===== src/rtl/cpu_types_pkg.sv =====
// Shared CPU types: instruction encodings, multicycle sequencer states,
// PC source select and the static control fields decoded from an instruction.
package cpu_types_pkg;

   typedef enum logic [5:0] {
      OP_RTYPE = 6'h00, OP_J     = 6'h02, OP_JAL   = 6'h03, OP_BEQ   = 6'h04,
      OP_BNE   = 6'h05, OP_ADDI  = 6'h08, OP_ADDIU = 6'h09, OP_SLTI  = 6'h0A,
      OP_SLTIU = 6'h0B, OP_ANDI  = 6'h0C, OP_ORI   = 6'h0D, OP_XORI  = 6'h0E,
      OP_LUI   = 6'h0F, OP_LW    = 6'h23, OP_SW    = 6'h2B, OP_HALT  = 6'h3F
   } opcode_t;

   typedef enum logic [5:0] {
      FN_SLL  = 6'h00, FN_SRL  = 6'h02, FN_JR   = 6'h08, FN_ADD  = 6'h20,
      FN_ADDU = 6'h21, FN_SUB  = 6'h22, FN_SUBU = 6'h23, FN_AND  = 6'h24,
      FN_OR   = 6'h25, FN_XOR  = 6'h26, FN_NOR  = 6'h27, FN_SLT  = 6'h2A,
      FN_SLTU = 6'h2B
   } funct_t;

   typedef enum logic [2:0] {
      FETCH, DECODE, EXEC, MEM, WB, HALT, ERROR
   } ctrl_state_t;

   typedef enum logic [1:0] {
      PCSEL_NEXT, PCSEL_BRANCH, PCSEL_JUMP, PCSEL_REG
   } pcsel_t;

   typedef struct packed {
      logic regDst;
      logic pcToReg;
      logic immToReg;
      logic memToReg;
      logic extOp;
      logic shamToAlu;
      logic immToAlu;
   } ctrl_fields_t;

endpackage


===== src/rtl/control_decode.sv =====
// Combinational instruction decode: static datapath control fields plus an
// illegal flag for unrecognised opcodes or R-type functs.
module control_decode
   import cpu_types_pkg::*;
(
   input  opcode_t      opcode,
   input  funct_t       funct,
   output ctrl_fields_t fields,
   output logic         illegal
);

   always_comb begin
      fields  = '0;
      illegal = 1'b0;
      case (opcode)
         OP_RTYPE: begin
            fields.regDst = 1'b1;
            case (funct)
               FN_SLL, FN_SRL: fields.shamToAlu = 1'b1;
               FN_JR, FN_ADD, FN_ADDU, FN_SUB, FN_SUBU, FN_AND, FN_OR,
               FN_XOR, FN_NOR, FN_SLT, FN_SLTU: ;
               default: illegal = 1'b1;
            endcase
         end
         OP_J, OP_HALT: ;
         OP_JAL: fields.pcToReg = 1'b1;
         OP_BEQ, OP_BNE: fields.extOp = 1'b1;
         OP_ADDI, OP_ADDIU, OP_SLTI, OP_SLTIU: begin
            fields.extOp    = 1'b1;
            fields.immToAlu = 1'b1;
         end
         // Logical immediates are zero-extended.
         OP_ANDI, OP_ORI, OP_XORI: fields.immToAlu = 1'b1;
         OP_LUI: fields.immToReg = 1'b1;
         OP_LW: begin
            fields.extOp    = 1'b1;
            fields.immToAlu = 1'b1;
            fields.memToReg = 1'b1;
         end
         OP_SW: begin
            fields.extOp    = 1'b1;
            fields.immToAlu = 1'b1;
         end
         default: illegal = 1'b1;
      endcase
   end

endmodule


===== src/rtl/multicycle_control.sv =====
// Multicycle MIPS control sequencer: instruction register, FETCH..WB state
// machine with ihit/dhit handshakes and a memory-wait timeout into ERROR.
module multicycle_control
   import cpu_types_pkg::*;
#(
   parameter int MEM_TIMEOUT = 15
) (
   input  logic        CLK,
   input  logic        RST,
   input  opcode_t     opcode,
   input  funct_t      funct,
   input  logic        ihit,
   input  logic        dhit,
   input  logic        zero,
   output logic        iREN,
   output logic        dREN,
   output logic        dWEN,
   output logic        IrWr,
   output logic        PcWr,
   output pcsel_t      PcSel,
   output logic        RegWr,
   output logic        RegDst,
   output logic        PcToReg,
   output logic        ImmToReg,
   output logic        MemToReg,
   output logic        ExtOp,
   output logic        ShamToAlu,
   output logic        ImmToAlu,
   output logic        Halt,
   output logic        Err,
   output ctrl_state_t dbgState
);

   localparam int CW = (MEM_TIMEOUT > 0) ? $clog2(MEM_TIMEOUT + 1) : 1;

   ctrl_state_t   state, nextState;
   opcode_t       irOp;
   funct_t        irFunct;
   logic [CW-1:0] waitCnt;
   ctrl_fields_t  fields;
   logic          illegal;
   logic          timedOut;

   control_decode uDecode (
      .opcode  (irOp),
      .funct   (irFunct),
      .fields  (fields),
      .illegal (illegal)
   );

   // A hit in the same cycle takes priority over the timeout.
   assign timedOut = (MEM_TIMEOUT != 0) && (waitCnt == CW'(MEM_TIMEOUT));

   // Strobes depend on the hit/zero inputs of the current cycle, so they are
   // decoded alongside the next state rather than registered.
   always_comb begin
      nextState = state;
      iREN      = 1'b0;
      dREN      = 1'b0;
      dWEN      = 1'b0;
      IrWr      = 1'b0;
      PcWr      = 1'b0;
      PcSel     = PCSEL_NEXT;
      RegWr     = 1'b0;
      case (state)
         FETCH: begin
            iREN = 1'b1;
            if (ihit) begin
               IrWr      = 1'b1;
               PcWr      = 1'b1;
               nextState = DECODE;
            end else if (timedOut) begin
               nextState = ERROR;
            end
         end
         DECODE: begin
            if (irOp == OP_J || irOp == OP_JAL) begin
               PcWr      = 1'b1;
               PcSel     = PCSEL_JUMP;
               RegWr     = (irOp == OP_JAL);
               nextState = FETCH;
            end else if (illegal) begin
               nextState = ERROR;
            end else if (irOp == OP_RTYPE && irFunct == FN_JR) begin
               PcWr      = 1'b1;
               PcSel     = PCSEL_REG;
               nextState = FETCH;
            end else if (irOp == OP_HALT) begin
               nextState = HALT;
            end else begin
               nextState = EXEC;
            end
         end
         EXEC: begin
            if (irOp == OP_BEQ || irOp == OP_BNE) begin
               PcWr      = (irOp == OP_BEQ) ? zero : !zero;
               PcSel     = PCSEL_BRANCH;
               nextState = FETCH;
            end else if (irOp == OP_LW || irOp == OP_SW) begin
               nextState = MEM;
            end else begin
               nextState = WB;
            end
         end
         MEM: begin
            dREN = (irOp == OP_LW);
            dWEN = (irOp == OP_SW);
            if (dhit)          nextState = (irOp == OP_LW) ? WB : FETCH;
            else if (timedOut) nextState = ERROR;
         end
         WB: begin
            RegWr     = 1'b1;
            nextState = FETCH;
         end
         default: nextState = state;
      endcase
      if (RST) begin
         iREN  = 1'b0;
         dREN  = 1'b0;
         dWEN  = 1'b0;
         IrWr  = 1'b0;
         PcWr  = 1'b0;
         PcSel = PCSEL_NEXT;
         RegWr = 1'b0;
      end
   end

   always_ff @(posedge CLK or posedge RST) begin
      if (RST) begin
         state   <= FETCH;
         irOp    <= OP_RTYPE;
         irFunct <= FN_SLL;
         waitCnt <= '0;
      end else begin
         state <= nextState;
         if (IrWr) begin
            irOp    <= opcode;
            irFunct <= funct;
         end
         if (nextState != state)
            waitCnt <= '0;
         else if (state == FETCH || state == MEM)
            waitCnt <= waitCnt + CW'(1);
      end
   end

   // The zeroed IR decodes as SLL; mask it so reset drives every output low.
   assign RegDst    = fields.regDst    & ~RST;
   assign PcToReg   = fields.pcToReg   & ~RST;
   assign ImmToReg  = fields.immToReg  & ~RST;
   assign MemToReg  = fields.memToReg  & ~RST;
   assign ExtOp     = fields.extOp     & ~RST;
   assign ShamToAlu = fields.shamToAlu & ~RST;
   assign ImmToAlu  = fields.immToAlu  & ~RST;
   assign Halt      = (state == HALT) || (state == ERROR);
   assign Err       = (state == ERROR);
   assign dbgState  = state;

endmodule


===== config.mk =====
export PLATFORM = ihp-sg13g2
export DESIGN_NAME = multicycle_control
export DESIGN_NICKNAME = d
export VERILOG_FILES = /design/src/rtl/cpu_types_pkg.sv /design/src/rtl/control_decode.sv /design/src/rtl/multicycle_control.sv
export SDC_FILE = /design/constraint.sdc
export NUM_CORES = 1
export LEC_CHECK = 0
export BUFFER_PORTS_ARGS = -buffer_cell sg13g2_buf_2
export CELL_PAD_IN_SITES_DETAIL_PLACEMENT = 0
export CELL_PAD_IN_SITES_GLOBAL_PLACEMENT = 2
export CORE_UTILIZATION = 34
export CTS_CLUSTER_DIAMETER = 150
export CTS_CLUSTER_SIZE = 7
export DETAILED_ROUTE_END_ITERATION = 7
export PLACE_DENSITY = 0.84
export SETUP_SLACK_MARGIN = 0.02
export SKIP_LAST_GASP = 1
export SLEW_MARGIN = 20
export SYNTH_ARGS = -nofsm -noshare
export SYNTH_HDL_FRONTEND = slang
export SYNTH_SLANG_ARGS = --single-unit

===== constraint.sdc =====
create_clock -name CLK -period 1.73 [get_ports CLK]
set_clock_uncertainty 0.15 [all_clocks]
set_input_delay 0.346 -clock CLK [delete_from_list [all_inputs] [get_ports CLK]]
set_output_delay 0.346 -clock CLK [all_outputs]
set_load 0.005 [all_outputs]

==> results of run 1 <==
-- synth_stat cells --
library cell / instances / area share (%)
a21o_1: 1 / 0.53
a21oi_1: 10 / 3.8
a221oi_1: 3 / 1.8
a22oi_1: 2 / 0.91
and2_1: 1 / 0.38
and3_1: 1 / 0.53
and3_2: 1 / 0.53
and4_1: 3 / 1.8
buf_2: 2 / 0.76
buf_4: 2 / 1.2
buf_8: 2 / 2.0
dfrbpq_1: 19 / 39
inv_1: 10 / 2.3
inv_2: 1 / 0.31
mux2_1: 12 / 9.2
nand2_1: 12 / 3.7
nand2_2: 1 / 0.46
nand2b_1: 7 / 2.7
nand3_1: 5 / 1.9
nand4_1: 6 / 2.7
nor2_1: 17 / 5.2
nor2b_1: 2 / 0.76
nor3_1: 10 / 3.8
nor3_2: 1 / 0.69
nor4_1: 5 / 2.3
nor4_2: 3 / 2.7
o21ai_1: 8 / 3.1
or2_1: 6 / 2.3
xor2_1: 4 / 2.4
-- registers in the layout (all words and copies together), names as in the netlist --
register	cells
irFunct	6
waitCnt	4
irOp	6
dbgState	3
-- per-stage QoR --
stage / util (%) / area, um2 / power (mW) / setup WS [ps] / instances
2_1_floorplan: - / 2377 / 1.583 / 124.7 / 157
3_5_place_dp: 41.23 / 2718 / 1.788 / 173.5 / 202
6_report: 43.44 / 2863 / 2.021 / 97.08 / 213
4_1_cts: 42.42 / 2796 / 1.999 / 22.84 / 208
5_1_grt: 43.44 / 2863 / 2.163 / -3.052 / 213
3_3_place_gp: 41.23 / 2718 / 1.787 / 211.8 / 202
-- worst paths after layout --
check,end,depth (start not counted),slack [ps],from
min in group asynchronous,irOp[5],3,490,RST
max in group asynchronous,irFunct[4],4,710,RST
worst min-delay path,irFunct[0],1,170,irFunct[0]
worst max register to register,waitCnt[2],8,260,irOp[5]
worst min register to register,irFunct[0],1,170,irFunct[0]
worst max-delay path,PcWr,7,100,irOp[5]
-- where the power goes --
part,switching [mW],internal [mW]
Clock,0.0977,0.108
Sequential,0.151,0.873
Combinational,0.428,0.363
-- cell type report --
cell class	instances	area, um2
sequential	19	939.9
multi-input combinational	121	1310
clock inverter	1	5.443
fill	421	3729
inverter	11	61.69
timing repair buffer	56	473.6
clock buffer	5	72.58
-- kinds of logic (layout without fill, tap and decap cells) --
logic type,Yosys count,in the layout
and+or+nand+nor,81,81
buffers and inverters,17,73
AOI/OAI and AO/OA,24,24
DFF,19,19
muxes,12,12
xor gates and xnor gates,4,4
-- repair_timing --
action / 4_1_cts / 5_1_grt
setup buffers: 0 / 5
pin swaps: 1 / 4
resized for setup: 0 / 9
setup endpoints to repair: 1 / 6
hold buffers: 0 / 0
-- layer usage --
layer,routed length (um),vias to the layer above
Metal1,-,682
Metal2,2579,585
Metal3,2435,26
Metal4,125,0
Metal5,0,-
==> impl_metrics.tcl, run 1 <==
set metrics [dict create \
    die_width_um 118.6 \
    dp_hpwl_um 4204 \
    setup_tns_ps 0 \
    grt_pass1_wl_um 7948 \
    netlist_area_mm2 0.002377 \
    clockBufferDepth 2 \
    antenna_left 0 \
    ys_ff_latch 19 \
    io_buffers 36 \
    synth_compound_area_share_pct 10.15 \
    grt_util_all_layers_pct 5.137 \
    dr.first_iter.drc_count 74 \
    cp-start-kind "flop" \
    synth_cells 157 \
    fmax_ghz 0.6124 \
    path_common_cell "buf_2" \
    synth_nets 174 \
    htreeDepth 2 \
    io_pins 37 \
    critPathBufInv 2 \
    antenna_found_initial 0 \
    cp_top_family "simple AND/OR/NAND/NOR gates" \
    cts_root_buf "buf_4" \
    final_cell_mix "buf_2 (37), buf_1 (19), nor2_1 (17)" \
    drc_errors 0 \
    nets 231 \
    power_density_mw_per_mm2 705.9 \
    relSlewSlack_pct 89.09 \
    avgRoutedWirePerCell_um 24.13 \
    outcome "completed" \
    fin_crit_ps 1633 \
    irDropWorstVdd_uv 7653 \
    finalMaxSlewViolations 0 \
    synth_comb_area_leader "simple AND/OR/NAND/NOR gates" \
    crit_type "reg -> out" \
    wl_um 5140 \
    cts_sinks 19 \
    avgViaCountPerCell 6.070 \
    leakage_nw 244.3 \
    grt_max_degree 9 \
    tap_cells 0 \
    yosys-mux-area-fraction_pct 9.161 \
    num_antenna_cells 0 \
    finalHoldViolCount 0 \
    hp-class "reg -> reg" \
    required_ps 1230 \
    clk_latency_ps 190 \
    rsz0062_at_grt "yes" \
    min_period_over_period_pct 94.39 \
    start_util_pct 36.06 \
    final_common_cell "buf_2" \
    grt.busiest_layer "Metal2" \
    grt_pass1_vias 1239 \
    synth_seq_area_share_pct 39.16 \
    dieHeight_um 118.6 \
    cts_buffers 5 \
    grt_overflow_total 0 \
    path_max_fanout 5 \
    cp-end-kind "output pin" \
    cp_slowest_cell "dfrbpq_2" \
    cts.clk_slew.worst_paths_ps 40 \
    cpPeakStageDelay_ps 210 \
    cts_tree "done" \
    cp_data_arrival_time_ps 1140 \
    rows 21 \
    yosys.area_share.simple_pct 32.52 \
    ys_warn_count 1 \
    syn_to_final_growth_pct 20.46 \
    hold_slack_ps 165.6 \
    drv_fanout 0 \
    ys_types 29 \
    maxCapViolCount 0 \
    avgSynthCellArea_um2 15.14 \
    drt_pass1_iterations 4 \
    die_area_mm2 0.01407 \
    path_cells "buf_2 -> or2_1 -> nor3_2 -> and4_1 -> a21oi_2 -> nand2_1 -> buf_2" \
    use_metal3_pct 8.316 \
    worst_pin_slew_ps 273.7 \
    metal4_usage_pct 0.1694 \
    grtUsagemetal2_pct 12.60 \
    finalWeightedCongestion 0.5238 \
    finalSetupViolations 0 \
    drive_gt1_share_pct 26.76 \
    vias 1293 \
    synth-xor-area-share_pct 2.443 \
    core_area_mm2 0.006592 \
]
No activity file was read; power rests on OpenSTA's default activity.
==> run 2: changes to the inputs <==
--- a/config.mk
+++ b/config.mk
@@ -5,13 +5,15 @@
 export SDC_FILE = /design/constraint.sdc
 export NUM_CORES = 1
 export LEC_CHECK = 0
+export ABC_AREA = 1
 export BUFFER_PORTS_ARGS = -buffer_cell sg13g2_buf_2
 export CELL_PAD_IN_SITES_DETAIL_PLACEMENT = 0
 export CELL_PAD_IN_SITES_GLOBAL_PLACEMENT = 2
-export CORE_UTILIZATION = 34
+export CORE_UTILIZATION = 32
 export CTS_CLUSTER_DIAMETER = 150
 export CTS_CLUSTER_SIZE = 7
 export DETAILED_ROUTE_END_ITERATION = 7
+export GPL_ROUTABILITY_DRIVEN = 0
 export PLACE_DENSITY = 0.84
 export SETUP_SLACK_MARGIN = 0.02
 export SKIP_LAST_GASP = 1
==> impl_metrics.tcl, run 2 <==
set metrics [dict create \
    path_cells "inv_4 -> nand3_1 -> buf_1 -> inv_1 -> nand3b_1 -> a21oi_2 -> buf_2" \
    final_cell_mix "nand2_1 (36), buf_2 (36), nor2_1 (27)" \
    post_dp_cell_area_mm2 0.002703 \
    synth_top_area_cell "dfrbpq_1" \
    finalHoldViolCount 0 \
    antenna_found_initial 0 \
    io_pins 37 \
    htreeDepth 2 \
    nFillCells 489 \
    cpPeakStageDelay_ps 220 \
    cts.clk_slew.worst_paths_ps 50 \
    multi_input_area_mm2 0.001294 \
    drt-metal2-wl_um 2486 \
    ys_types 25 \
    grt_overflow_total 0 \
    start_util_pct 33.18 \
    num_antenna_cells 0 \
    crit_type "reg -> out" \
    synth_nets 199 \
    dr.first_iter.drc_count 48 \
    nets 254 \
    avgViaCountPerCell 5.186 \
    tap_cells 0 \
    cts_buffers 5 \
    irDropWorstVdd_uv 1966 \
    final_area_mm2 0.002858 \
    drt_pass1_iterations 3 \
    drc_errors 0 \
    grt_max_degree 9 \
    wl_metal3_um 2395 \
    synth_compound_area_share_pct 6.192 \
    grt_util_all_layers_pct 5.020 \
    synth_seq_area_share_pct 39.71 \
    cp-start-kind "flop" \
    cts_tree "done" \
    drv_fanout 0 \
    maxCapViolCount 0 \
    vias 1224 \
    rows 22 \
    io_buffers 36 \
    hold_slack_ps 162.1 \
    worst_pin_slew_ps 210.3 \
    reg_top3 "irFunct (6), irOp (6), waitCnt (4)" \
    grt_pass1_wl_um 8092 \
    leakage_nw 268.6 \
    avgRoutedWirePerCell_um 20.70 \
    netlist_area_mm2 0.002344 \
    synth_comb_area_leader "simple AND/OR/NAND/NOR gates" \
    ys_warn_count 1 \
    grt_pass1_vias 1367 \
    drive_gt1_share_pct 27.54 \
    min_period_over_period_pct 91.82 \
    clk_latency_ps 190 \
    wl_um 4885 \
    yosys-mux-area-fraction_pct 3.870 \
    path_max_fanout 7 \
    clockBufferDepth 2 \
    cp_data_arrival_time_ps 1090 \
    synth-main-ff-cell "dfrbpq_1" \
    routed-wl-metal4_um 3 \
    synth.area.top_cells "dfrbpq_1 (40%), nand2_1 (11%), nor2_1 (8.7%), nand3_1 (5.8%), mux2_1 (3.9%)" \
    core_area_mm2 0.007065 \
    synth_commonest_cells "nand2_1 (36), nor2_1 (28), dfrbpq_1 (19)" \
    synth_top_area_share_pct 39.71 \
    synth_cells 182 \
    synth.most_common_cell "nand2_1" \
    outcome "completed" \
    finalMaxSlewViolations 0 \
    synth-xor-area-share_pct 1.858 \
    required_ps 1230 \
    power_mw 0.7938 \
    finalSetupViolations 0 \
    dieHeight_um 120.6 \
    seq_area_um2 934.4 \
    fmax_ghz 0.6295 \
    fin_crit_ps 1589 \
    dp_hpwl_um 3999 \
    rsz0062_at_grt "no" \
    die_area_mm2 0.01454 \
    cp_slowest_cell "dfrbpq_2" \
    power_density_mw_per_mm2 277.8 \
    hp-class "in -> reg" \
    die_width_um 120.6 \
    avgSynthCellArea_um2 12.88 \
    setup_tns_ps 0 \
    cts_root_buf "buf_4" \
    yosys.area_share.simple_pct 42.65 \
    cp-end-kind "output pin" \
    cts_sinks 19 \
    ys_ff_latch 19 \
    syn_to_final_growth_pct 21.90 \
    antenna_left 0 \
    relSlewSlack_pct 91.61 \
]
run 2: cell types whose count changed in the layout (fill, tap and decap cells not counted), sizes merged, moves of 6 or more:
cell	previous run	this run
or2	6	0
nor2b	2	11
inv	12	19
mux2	12	5
nor4	8	0
nor2	17	31
nand2	13	43
nand3	5	15
run 2: kinds of logic after synthesis:
logic type,count (synthesis)
AOI/OAI and AO/OA,16
xor gates and xnor gates,3
buffers and inverters,21
DFF,19
muxes,5
and+or+nand+nor,118
run 2: path summary, 6_finish.rpt:
kind / start / slack, ps / depth (start not counted) / end
worst max-delay path: dbgState[2] / 140 / 7 / RegWr
worst min-delay path: opcode[1] / 160 / 3 / irOp[1]
worst max register to register: dbgState[0] / 300 / 10 / waitCnt[2]
worst min register to register: irFunct[1] / 160 / 2 / irFunct[1]
max in group asynchronous: RST / 590 / 4 / waitCnt[3]
min in group asynchronous: RST / 570 / 3 / irFunct[1]
run 2: worst max-delay path: cells and delay by family (launching register included):
kind,cells,cell delay [ps]
simple gates,2,280
compound gates,1,90
buf+inv,4,300
flops,1,220
run 2: layout make-up:
| type | instances | share of cell area, % |
|---|---|---|
| Timing Repair Buffer | 51 | 15.49 |
| Clock buffer | 5 | 2.540 |
| Multi-Input combinational cell | 142 | 45.27 |
| Clock inverter | 1 | 0.1905 |
| Sequential cell | 19 | 32.70 |
| Inverter | 18 | 3.810 |
run 2: where the power goes:
group	switching, mW	internal, mW
Clock	0.106	0.108
Combinational	0.0125	0.0109
Sequential	0	0.556
run 2: what timing repair did:
item | 4_1_cts | 5_1_grt
hold buffers | 0 | 0
setup buffers | 0 | 7
resized for setup | 0 | 5
endpoints found under the hold margin | 0 | 0
setup endpoints to repair | 0 | 5
run 2: metal layers:
| layer | GRT usage (%) | vias up | share of wire (%) |
|---|---|---|---|
| Metal1 | - | 702 | - |
| Metal3 | 8.549 | 2 | 49 |
| Metal2 | 11.88 | 520 | 51 |
| Metal4 | 0 | 0 | 0.061 |
| Metal5 | 0 | - | 0 |
run 2: per-stage QoR:
stage               worst slack [ps]  std cells  util, %
floorplan                      103.0        182        -
global placement               183.6        223    38.26
detailed placement             172.1        223    38.26
CTS                            83.92        229    39.37
global route                   26.81        236    40.45
finish                         141.5        236    40.45
==> run 3: changes to the inputs <==
--- a/config.mk
+++ b/config.mk
@@ -6,7 +6,7 @@
 export NUM_CORES = 1
 export LEC_CHECK = 0
 export ABC_AREA = 1
-export BUFFER_PORTS_ARGS = -buffer_cell sg13g2_buf_2
+export BUFFER_PORTS_ARGS = -buffer_cell sg13g2_buf_1
 export CELL_PAD_IN_SITES_DETAIL_PLACEMENT = 0
 export CELL_PAD_IN_SITES_GLOBAL_PLACEMENT = 2
 export CORE_UTILIZATION = 32
==> impl_metrics.tcl, run 3 (synthesis gave the netlist of run 2 again) <==
set metrics [dict create \
    outcome "completed" \
    nets 251 \
    min_period_over_period_pct 92.47 \
    drive_gt1_share_pct 11.59 \
    cts.clk_slew.worst_paths_ps 50 \
    start_util_pct 33.18 \
    cp_data_arrival_time_ps 1100 \
    r2r_end "waitCnt[2]" \
    hold_slack_ps 155.5 \
    finalMaxSlewViolations 0 \
    dieHeight_um 120.6 \
    cts_sinks 19 \
    fmax_ghz 0.6251 \
    cts_tree "done" \
    cts_root_buf "buf_4" \
    dr.first_iter.drc_count 33 \
    min_from "opcode[1]" \
    num_antenna_cells 0 \
    post_dp_cell_area_mm2 0.002653 \
    relSlewSlack_pct 91.03 \
    hp-class "in -> reg" \
    clockBufferDepth 2 \
    grt_pass1_wl_um 7761 \
    setup_tns_ps 0 \
    io_buffers 36 \
    antenna_found_initial 0 \
    power_density_mw_per_mm2 285.0 \
    reg_top3 "irFunct (6), irOp (6), waitCnt (4)" \
    dp_hpwl_um 4044 \
    grtUsagemetal2_pct 12.05 \
    antenna_left 0 \
    nFillCells 510 \
    leakage_nw 269.9 \
    avgRoutedWirePerCell_um 20.55 \
    syn_to_final_growth_pct 17.80 \
    finalSetupViolations 0 \
    grt_max_degree 9 \
    irDropWorstVdd_uv 2535 \
    cts_buffers 5 \
    grt.busiest_layer "Metal2" \
    required_ps 1230 \
    maxCapViolCount 0 \
    die_area_mm2 0.01454 \
    fin_crit_ps 1600 \
    drv_fanout 0 \
    metal4_usage_pct 0 \
    core_area_mm2 0.007065 \
    r2r-start "dbgState[0]" \
    final_cell_mix "buf_1 (48), nand2_1 (36), nor2_1 (26)" \
    final_common_cell "buf_1" \
    grt_pass1_vias 1302 \
    cp-start-kind "flop" \
    ctsHoldBuffers 0 \
    drt_pass1_iterations 4 \
    grt_overflow_total 0 \
    rows 22 \
    crit_type "reg -> out" \
    wl_um 4787 \
    hold_end "irOp[1]" \
    final_area_mm2 0.002762 \
    grt_util_all_layers_pct 4.912 \
    vias 1217 \
    tap_cells 0 \
    avgViaCountPerCell 5.223 \
    holdPathStages 3 \
    clk_latency_ps 190 \
    path_max_fanout 6 \
    use_metal3_pct 8.046 \
    reg2regPathDepth 10 \
    htreeDepth 2 \
    worst_pin_slew_ps 225.0 \
    cp-end-kind "output pin" \
    finalHoldViolCount 0 \
    drc_errors 0 \
    ff2ff_setup_slack_ps 330 \
    die_width_um 120.6 \
    io_pins 37 \
    rsz0062_at_grt "no" \
]
[run 3: how the worst max path moves through the flow]
stage | cells after the start | startpoint | end
2_1_floorplan | 4 | RST | PcWr
3_3_place_gp | 6 | ihit | irOp[5]
3_5_place_dp | 6 | ihit | irOp[3]
4_1_cts | 8 | dbgState[1] | PcWr
5_1_grt | 5 | irOp[2] | RegWr
6_report | 8 | dbgState[1] | PcWr
[run 3: timing repair]
action,4_1_cts,5_1_grt
resized for setup,0,4
setup buffers,0,2
setup endpoints to repair,0,2
[run 3: worst max-delay path: stages, from the launching register on]
cell and delay (ps):
dfrbpq_1 230, inv_2 70, nand3_1 170, nor2_2 90
inv_1 60, a21oi_1 100, nor2_1 50, o21ai_1 40
buf_1 100
[run 3: layout make-up]
type	instances	area, um2	share of cell area, %
timing repair buffer	48	348.4	12.61
sequential	19	932.6	33.77
clock inverter	1	5.443	0.1971
multi-input combinational	142	1294	46.85
inverter	18	108.9	3.942
clock buffer	5	72.58	2.628
[run 3: routing by layer]
layer   up-vias  wire length (um)
Metal5        -                 0
Metal4        0                60
Metal3       15              2184
Metal2      503              2541
Metal1      699                 -
[run 3: through the flow]
step	std cells	utilization, %	setup slack, ps	power [mW]
after floorplan	182	-	103.0	0.5688
after global placement	225	37.54	201.0	0.5817
after detailed placement	225	37.54	178.8	0.5818
after CTS	231	38.65	103.7	0.7905
after global routing	233	39.09	32.21	0.8143
final	233	39.09	130.4	0.7871
[run 3: where the power goes]
part / internal (mW) / switching (mW) / total [mW]
clock: 0.108 / 0.103 / 0.211
sequential: 0.556 / 0 / 0.556
combinational: 0.00728 / 0.0125 / 0.0198
